===== src/rtl/elevator_scheduler_if.sv =====
// elevator_scheduler_if: call/status bundle between the elevator scheduler and its user.
// Carries i_estop only when EMERGENCY_STOP_EN is defined.
interface elevator_scheduler_if #(
    parameter int FLOORS  = 4,
    parameter int FLOOR_W = 2
);
    logic [FLOORS-1:0]  i_call;
    logic [FLOOR_W-1:0] o_floor;
    logic               o_moving_up;
    logic               o_moving_down;
    logic               o_door_open;
    logic               o_green;
    logic               o_red;
    logic [FLOORS-1:0]  o_pending;
`ifdef EMERGENCY_STOP_EN
    logic               i_estop;
    modport master (output i_call, output i_estop, input o_floor, input o_moving_up,
                    input o_moving_down, input o_door_open, input o_green, input o_red, input o_pending);
    modport slave  (input i_call, input i_estop, output o_floor, output o_moving_up,
                    output o_moving_down, output o_door_open, output o_green, output o_red, output o_pending);
`else
    modport master (output i_call, input o_floor, input o_moving_up,
                    input o_moving_down, input o_door_open, input o_green, input o_red, input o_pending);
    modport slave  (input i_call, output o_floor, output o_moving_up,
                    output o_moving_down, output o_door_open, output o_green, output o_red, output o_pending);
`endif
endinterface


===== src/rtl/elevator_scheduler.sv =====
// elevator_scheduler: SCAN call scheduler owning floor position, motion and door commands.
// Defining EMERGENCY_STOP_EN adds i_estop, which freezes counters and departures.
module elevator_scheduler #(
    parameter int FLOORS     = 4,
    parameter int FLOOR_W    = 2,
    parameter int TRAVEL_CYC = 4,
    parameter int DOOR_CYC   = 3
) (
    input logic                  clk,
    input logic                  reset,
    elevator_scheduler_if.slave  bus
);
    localparam int CMAX = (TRAVEL_CYC > DOOR_CYC) ? TRAVEL_CYC : DOOR_CYC;
    localparam int CW   = $clog2(CMAX + 1);

    typedef enum logic [1:0] {IDLE, MOVE_UP, MOVE_DOWN, DOOR} state_t;

    state_t             r_state, w_nxt;
    logic [FLOOR_W-1:0] r_floor, w_floor_nxt;
    logic [FLOORS-1:0]  r_pending, w_pend_nxt;
    logic               r_dir_up, w_dir_nxt;
    logic [CW-1:0]      r_cnt, w_cnt_nxt;
    logic               r_moving_up, r_moving_down, r_door_open, r_green;
    logic               w_estop;
    logic [FLOORS-1:0]  w_req, w_here, w_below_m, w_above_m;
    logic               w_at, w_above, w_below;

`ifdef EMERGENCY_STOP_EN
    assign w_estop = bus.i_estop;
`else
    assign w_estop = 1'b0;
`endif

    assign w_req     = r_pending | bus.i_call;
    assign w_here    = FLOORS'(1) << r_floor;
    assign w_below_m = w_here - FLOORS'(1);
    assign w_above_m = ~(w_below_m | w_here);
    assign w_at      = |(w_req & w_here);
    assign w_above   = |(w_req & w_above_m);
    assign w_below   = |(w_req & w_below_m);

    // Calls always land in pending; only the bit of the floor whose door is open is dropped.
    always_comb begin
        w_nxt       = r_state;
        w_cnt_nxt   = r_cnt;
        w_floor_nxt = r_floor;
        w_dir_nxt   = r_dir_up;
        w_pend_nxt  = w_req;
        case (r_state)
            IDLE: begin
                if (!w_estop && w_at) begin
                    w_nxt      = DOOR;
                    w_cnt_nxt  = '0;
                    w_pend_nxt = w_req & ~w_here;
                end else if (!w_estop && w_above && (r_dir_up || !w_below)) begin
                    w_nxt     = MOVE_UP;
                    w_cnt_nxt = '0;
                    w_dir_nxt = 1'b1;
                end else if (!w_estop && w_below) begin
                    w_nxt     = MOVE_DOWN;
                    w_cnt_nxt = '0;
                    w_dir_nxt = 1'b0;
                end
            end
            MOVE_UP, MOVE_DOWN: begin
                if (!w_estop && r_cnt == CW'(TRAVEL_CYC - 1)) begin
                    w_nxt       = IDLE;
                    w_cnt_nxt   = '0;
                    w_floor_nxt = (r_state == MOVE_UP) ? r_floor + FLOOR_W'(1) : r_floor - FLOOR_W'(1);
                end else if (!w_estop) begin
                    w_cnt_nxt = r_cnt + CW'(1);
                end
            end
            DOOR: begin
                w_pend_nxt = w_req & ~w_here;
                if (!w_estop && w_at) begin
                    w_cnt_nxt = '0;
                end else if (!w_estop && r_cnt == CW'(DOOR_CYC - 1)) begin
                    w_nxt     = IDLE;
                    w_cnt_nxt = '0;
                end else if (!w_estop) begin
                    w_cnt_nxt = r_cnt + CW'(1);
                end
            end
        endcase
    end

    always_ff @(posedge clk) begin
        if (!reset) begin
            r_state       <= IDLE;
            r_floor       <= '0;
            r_pending     <= '0;
            r_dir_up      <= 1'b1;
            r_cnt         <= '0;
            r_moving_up   <= 1'b0;
            r_moving_down <= 1'b0;
            r_door_open   <= 1'b0;
            r_green       <= 1'b0;
        end else begin
            r_state       <= w_nxt;
            r_floor       <= w_floor_nxt;
            r_pending     <= w_pend_nxt;
            r_dir_up      <= w_dir_nxt;
            r_cnt         <= w_cnt_nxt;
            r_moving_up   <= w_nxt == MOVE_UP;
            r_moving_down <= w_nxt == MOVE_DOWN;
            r_door_open   <= w_nxt == DOOR;
            r_green       <= (w_nxt == DOOR) && !w_estop;
        end
    end

    assign bus.o_floor       = r_floor;
    assign bus.o_pending     = r_pending;
    assign bus.o_moving_up   = r_moving_up;
    assign bus.o_moving_down = r_moving_down;
    assign bus.o_door_open   = r_door_open;
    assign bus.o_green       = r_green;
    assign bus.o_red         = ~r_green;
endmodule


===== src/flat_wrapper.sv =====
// flat-port wrapper written by rule: the top's interface ports become plain ports
module elevator_scheduler_flat 
#(
    parameter int FLOORS     = 4,
    parameter int FLOOR_W    = 2,
    parameter int TRAVEL_CYC = 4,
    parameter int DOOR_CYC   = 3
)
  (clk, reset, bus_i_call, bus_o_floor, bus_o_moving_up, bus_o_moving_down, bus_o_door_open, bus_o_green, bus_o_red, bus_o_pending);
  elevator_scheduler_if #(.FLOORS(FLOORS), .FLOOR_W(FLOOR_W)) bus_i ();
  input logic clk;
  input logic reset;
  input wire logic [$bits(bus_i.i_call)-1:0] bus_i_call;
  output wire logic [$bits(bus_i.o_floor)-1:0] bus_o_floor;
  output wire logic [$bits(bus_i.o_moving_up)-1:0] bus_o_moving_up;
  output wire logic [$bits(bus_i.o_moving_down)-1:0] bus_o_moving_down;
  output wire logic [$bits(bus_i.o_door_open)-1:0] bus_o_door_open;
  output wire logic [$bits(bus_i.o_green)-1:0] bus_o_green;
  output wire logic [$bits(bus_i.o_red)-1:0] bus_o_red;
  output wire logic [$bits(bus_i.o_pending)-1:0] bus_o_pending;
  assign bus_i.i_call = bus_i_call;
  assign bus_o_floor = bus_i.o_floor;
  assign bus_o_moving_up = bus_i.o_moving_up;
  assign bus_o_moving_down = bus_i.o_moving_down;
  assign bus_o_door_open = bus_i.o_door_open;
  assign bus_o_green = bus_i.o_green;
  assign bus_o_red = bus_i.o_red;
  assign bus_o_pending = bus_i.o_pending;
  elevator_scheduler #(.FLOORS(FLOORS), .FLOOR_W(FLOOR_W), .TRAVEL_CYC(TRAVEL_CYC), .DOOR_CYC(DOOR_CYC)) u_core (.clk(clk), .reset(reset), .bus(bus_i));
endmodule

===== config.mk =====
export PLATFORM = asap7
export DESIGN_NAME = elevator_scheduler_flat
export DESIGN_NICKNAME = d
export VERILOG_FILES = /design/src/rtl/elevator_scheduler_if.sv /design/src/rtl/elevator_scheduler.sv /design/src/flat_wrapper.sv
export SDC_FILE = /design/constraint.sdc
export NUM_CORES = 1
export LEC_CHECK = 0
export BUFFER_PORTS_ARGS = -buffer_cell BUFx4_ASAP7_75t_R
export CAP_MARGIN = 15
export CELL_PAD_IN_SITES_DETAIL_PLACEMENT = 2
export CELL_PAD_IN_SITES_GLOBAL_PLACEMENT = 2
export CORE_MARGIN = 2
export CORE_UTILIZATION = 38
export CORNER = TC
export DETAILED_ROUTE_END_ITERATION = 10
export PLACE_DENSITY = 0.81
export SLEW_MARGIN = 30
export SYNTH_ARGS = -nofsm -noshare
export SYNTH_HDL_FRONTEND = slang
export SYNTH_SLANG_ARGS = --single-unit
export TNS_END_PERCENT = 20

===== constraint.sdc =====
# times in ps, capacitances in fF
create_clock -name clk -period 520 [get_ports clk]
set_clock_uncertainty 10 [all_clocks]
set_input_delay 26 -clock clk [delete_from_list [all_inputs] [get_ports clk]]
set_output_delay 26 -clock clk [all_outputs]
set_load 0.5 [all_outputs]

==> impl_metrics.env <==
export IMPL_status="complete, no violations"
export IMPL_drt_iter0_drc=43
export IMPL_finalSetupTns_ps=0
export IMPL_die_area_um2=102.3
export IMPL_die_y_um=10.11
export IMPL_drive_gt1_frac=0.3643
export IMPL_synth_nets=121
export IMPL_cpMaxStageDelayCell="DFFHQNx1"
export IMPL_min_path_type="in2reg"
export IMPL_min_path_cells=3
export IMPL_drc=0
export IMPL_layout_min_cycle_time_ps=327.0
export IMPL_avgSynthCellArea_um2=0.1235
export IMPL_firstDrtPassIters=2
export IMPL_crit_top_cell="AND3x1"
export IMPL_syn_area_um2=14.20
export IMPL_synth_top_area_share=0.3080
export IMPL_synthToLayoutAreaGrowth_pct=17.25
export IMPL_layout_commonest_cell="INVx1"
export IMPL_final_area_um2=16.65
export IMPL_synth_area_leaders="DFFHQNx1, AND3x1, INVx1"
export IMPL_yosys_register_bits=15
export IMPL_cp_arrival_ps=353
export IMPL_ys_types=31
export IMPL_htreeDepth=1
export IMPL_ff_latch_area_um2=4.374
export IMPL_core_region_area_um2=35.93
export IMPL_startpoint_type="flip-flop"
export IMPL_crit_path_cell_trace="NOR2x2 > AND3x1 > OR4x1 > AOI221x1 > OA21x2 > AND3x1"
export IMPL_hold_violations=0
export IMPL_synth_cells=115
export IMPL_start_util=0.3953
export IMPL_globalRouteTotalUtil=0.03867
export IMPL_grt_max_degree=12
export IMPL_r2r_setup_slack_ps=193
export IMPL_hpwl_um=247.7
export IMPL_tightest_slew_ps=103.9
export IMPL_drtAntennaViolNets=0
export IMPL_grt_pass1_wl_um=508
export IMPL_required_ps=546
export IMPL_rsz0062_at_grt="false"
export IMPL_r2r_cells=6
export IMPL_hold_path_startpoint="reset"
export IMPL_slew_violations=0
export IMPL_synth_top_area_cell="DFFHQNx1"
export IMPL_postCtsSetupBuffers=0
export IMPL_async_reset_ff_frac=0
export IMPL_viasPerCell=5.988
export IMPL_cts_inserted_buffers=3
export IMPL_clock_sinks=15
export IMPL_crit_family="simple AND/OR/NAND/NOR gates"
export IMPL_multi_input_area_um2=7.800
export IMPL_timing_hold_ws_ps=18.73
export IMPL_hold_buffers=0
export IMPL_place_ws_ps=189.6
export IMPL_path_clk_slew_ps=30
export IMPL_fillers=244
export IMPL_relSlewSlack=0.6753
export IMPL_maxCapViolCount=0
export IMPL_end_kind="flip-flop"
export IMPL_grt_remaining_overflow=0
export IMPL_period_share=0.6288
export IMPL_drt_wl_total_um=303
export IMPL_fmaxAchievable_ghz=3.058
export IMPL_placed_area_um2=16.15
export IMPL_place_congestion=0.4987
export IMPL_cp_max_fo=10
export IMPL_r2r_end="u_core.bus.o_moving_up$_SDFF_PN0_"
export IMPL_clk_latency_ps=45
export IMPL_ios=17
export IMPL_ctsResizeCount=0
export IMPL_cpPeakStageDelay_ps=99
export IMPL_wl_per_cell_um=1.751
export IMPL_yosys_warnings=1
export IMPL_clock_path_buffers=2
export IMPL_die_x_um=10.11
export IMPL_hold_end="u_core.bus.o_moving_up$_SDFF_PN0_"
export IMPL_critical_path_class="reg2reg"
export IMPL_mostFrequentLayoutCells="INVx1, BUFx4, DFFHQNx1"
export IMPL_cts_tree="done"
export IMPL_io_buffers=16
export IMPL_reg2reg_from="u_core.bus.o_floor[0]$_SDFFE_PN0P_"
export IMPL_rows=22
export IMPL_p_leak_nw=14.28
export IMPL_timing_final_ws_setup_ps=193.0
export IMPL_finalSetupViolations=0
export IMPL_powerDensity_nw_per_um2=5611
export IMPL_cp_buffers_inverters=0
export IMPL_yosysSeqAreaShare=0.3080
export IMPL_total_power_mw=0.09342
export IMPL_ir_drop_v=0.001296
export IMPL_routed_via_count=1036
export IMPL_synth_flop_cell="DFFHQNx1"
export IMPL_n_antenna_cell=0
export IMPL_grt_pass1_vias=1057
export IMPL_root_buffer="BUFx2"
export IMPL_final_nets=136
==> worst reg2reg max path: cells and delay by family (launching register included) <==
kind / cells / stage delay (ps)
and+or+nand+nor: 4 / 141
DFF: 1 / 99
AOI/OAI and AO/OA: 2 / 68
==> layer usage <==
| metal | GRT usage | vias to the layer above | wire length (µm) |
|---|---|---|---|
| M7 | 0 | - | 0 |
| M6 | 0 | 0 | 0 |
| M5 | 0.01036 | 0 | 7 |
| M4 | 0.01892 | 10 | 23 |
| M3 | 0.07055 | 37 | 140 |
| M2 | 0.08851 | 571 | 131 |
| M1 | - | 418 | - |
==> cell usage after synthesis, types with 2 or more instances <==
| master | count |
|---|---|
| AND2x2 | 3 |
| AND3x1 | 10 |
| AND4x1 | 2 |
| AND4x2 | 2 |
| AO21x1 | 2 |
| AO221x1 | 3 |
| AOI21x1 | 3 |
| AOI221x1 | 3 |
| BUFx12f | 2 |
| BUFx2 | 4 |
| DFFHQNx1 | 15 |
| INVx1 | 20 |
| NAND2x1 | 10 |
| NOR2x1 | 6 |
| OA211x2 | 7 |
| OA21x2 | 5 |
| OAI21x1 | 2 |
| OR3x1 | 3 |
==> worst max path at each step <==
stage               cells past startpoint                          startpoint                                end  slack (ps)
floorplan                               8  u_core.bus.o_floor[0]$_SDFFE_PN0P_  u_core.bus.o_moving_up$_SDFF_PN0_         244
global placement                        6  u_core.bus.o_floor[0]$_SDFFE_PN0P_  u_core.bus.o_moving_up$_SDFF_PN0_         195
detailed placement                      6  u_core.bus.o_floor[0]$_SDFFE_PN0P_  u_core.bus.o_moving_up$_SDFF_PN0_         190
CTS                                     6  u_core.bus.o_floor[0]$_SDFFE_PN0P_  u_core.bus.o_moving_up$_SDFF_PN0_         192
global route                            6  u_core.bus.o_floor[0]$_SDFFE_PN0P_  u_core.bus.o_moving_up$_SDFF_PN0_         182
finish                                  6  u_core.bus.o_floor[0]$_SDFFE_PN0P_  u_core.bus.o_moving_up$_SDFF_PN0_         193
==> registers in the layout, summed over array words and instances (netlist names) <==
register,count
u_core.bus.o_moving_up,1
u_core.r_dir_up,1
u_core.bus.o_door_open,1
u_core.bus.o_pending,4
u_core.r_state,2
u_core.bus.o_moving_down,1
u_core.bus.o_floor,2
u_core.r_cnt,3
==> power breakdown <==
group | internal [mW] | leakage, nW | switching [mW]
Clock | 0.0140 | 0.512 | 0.0118
Combinational | 0.0134 | 10.4 | 0.0114
Sequential | 0.0383 | 3.37 | 0.00448
Total | 0.0657 | 14.3 | 0.0277
==> final cells by class <==
cell class / count / share of cell area
Multi-Input combinational cell: 71 / 0.4685
Timing Repair Buffer: 17 / 0.1025
Inverter: 22 / 0.06392
Sequential cell: 15 / 0.2627
Tap cell: 44 / 0.07706
Clock buffer: 4 / 0.02539
==> through the flow <==
stage | instances | utilization
after floorplan | 115 | -
after global placement | 168 | 0.4497
after detailed placement | 168 | 0.4497
after CTS | 172 | 0.4614
after global routing | 173 | 0.4635
final | 173 | 0.4635
==> cells by family after synthesis <==
| group | synth area share |
|---|---|
| xor+xnor | 0.02259 |
| compound gates | 0.2556 |
| buf+inv | 0.1427 |
| flops | 0.3080 |
| simple gates | 0.2710 |
Note: power is estimated with default switching activity, not from simulation.
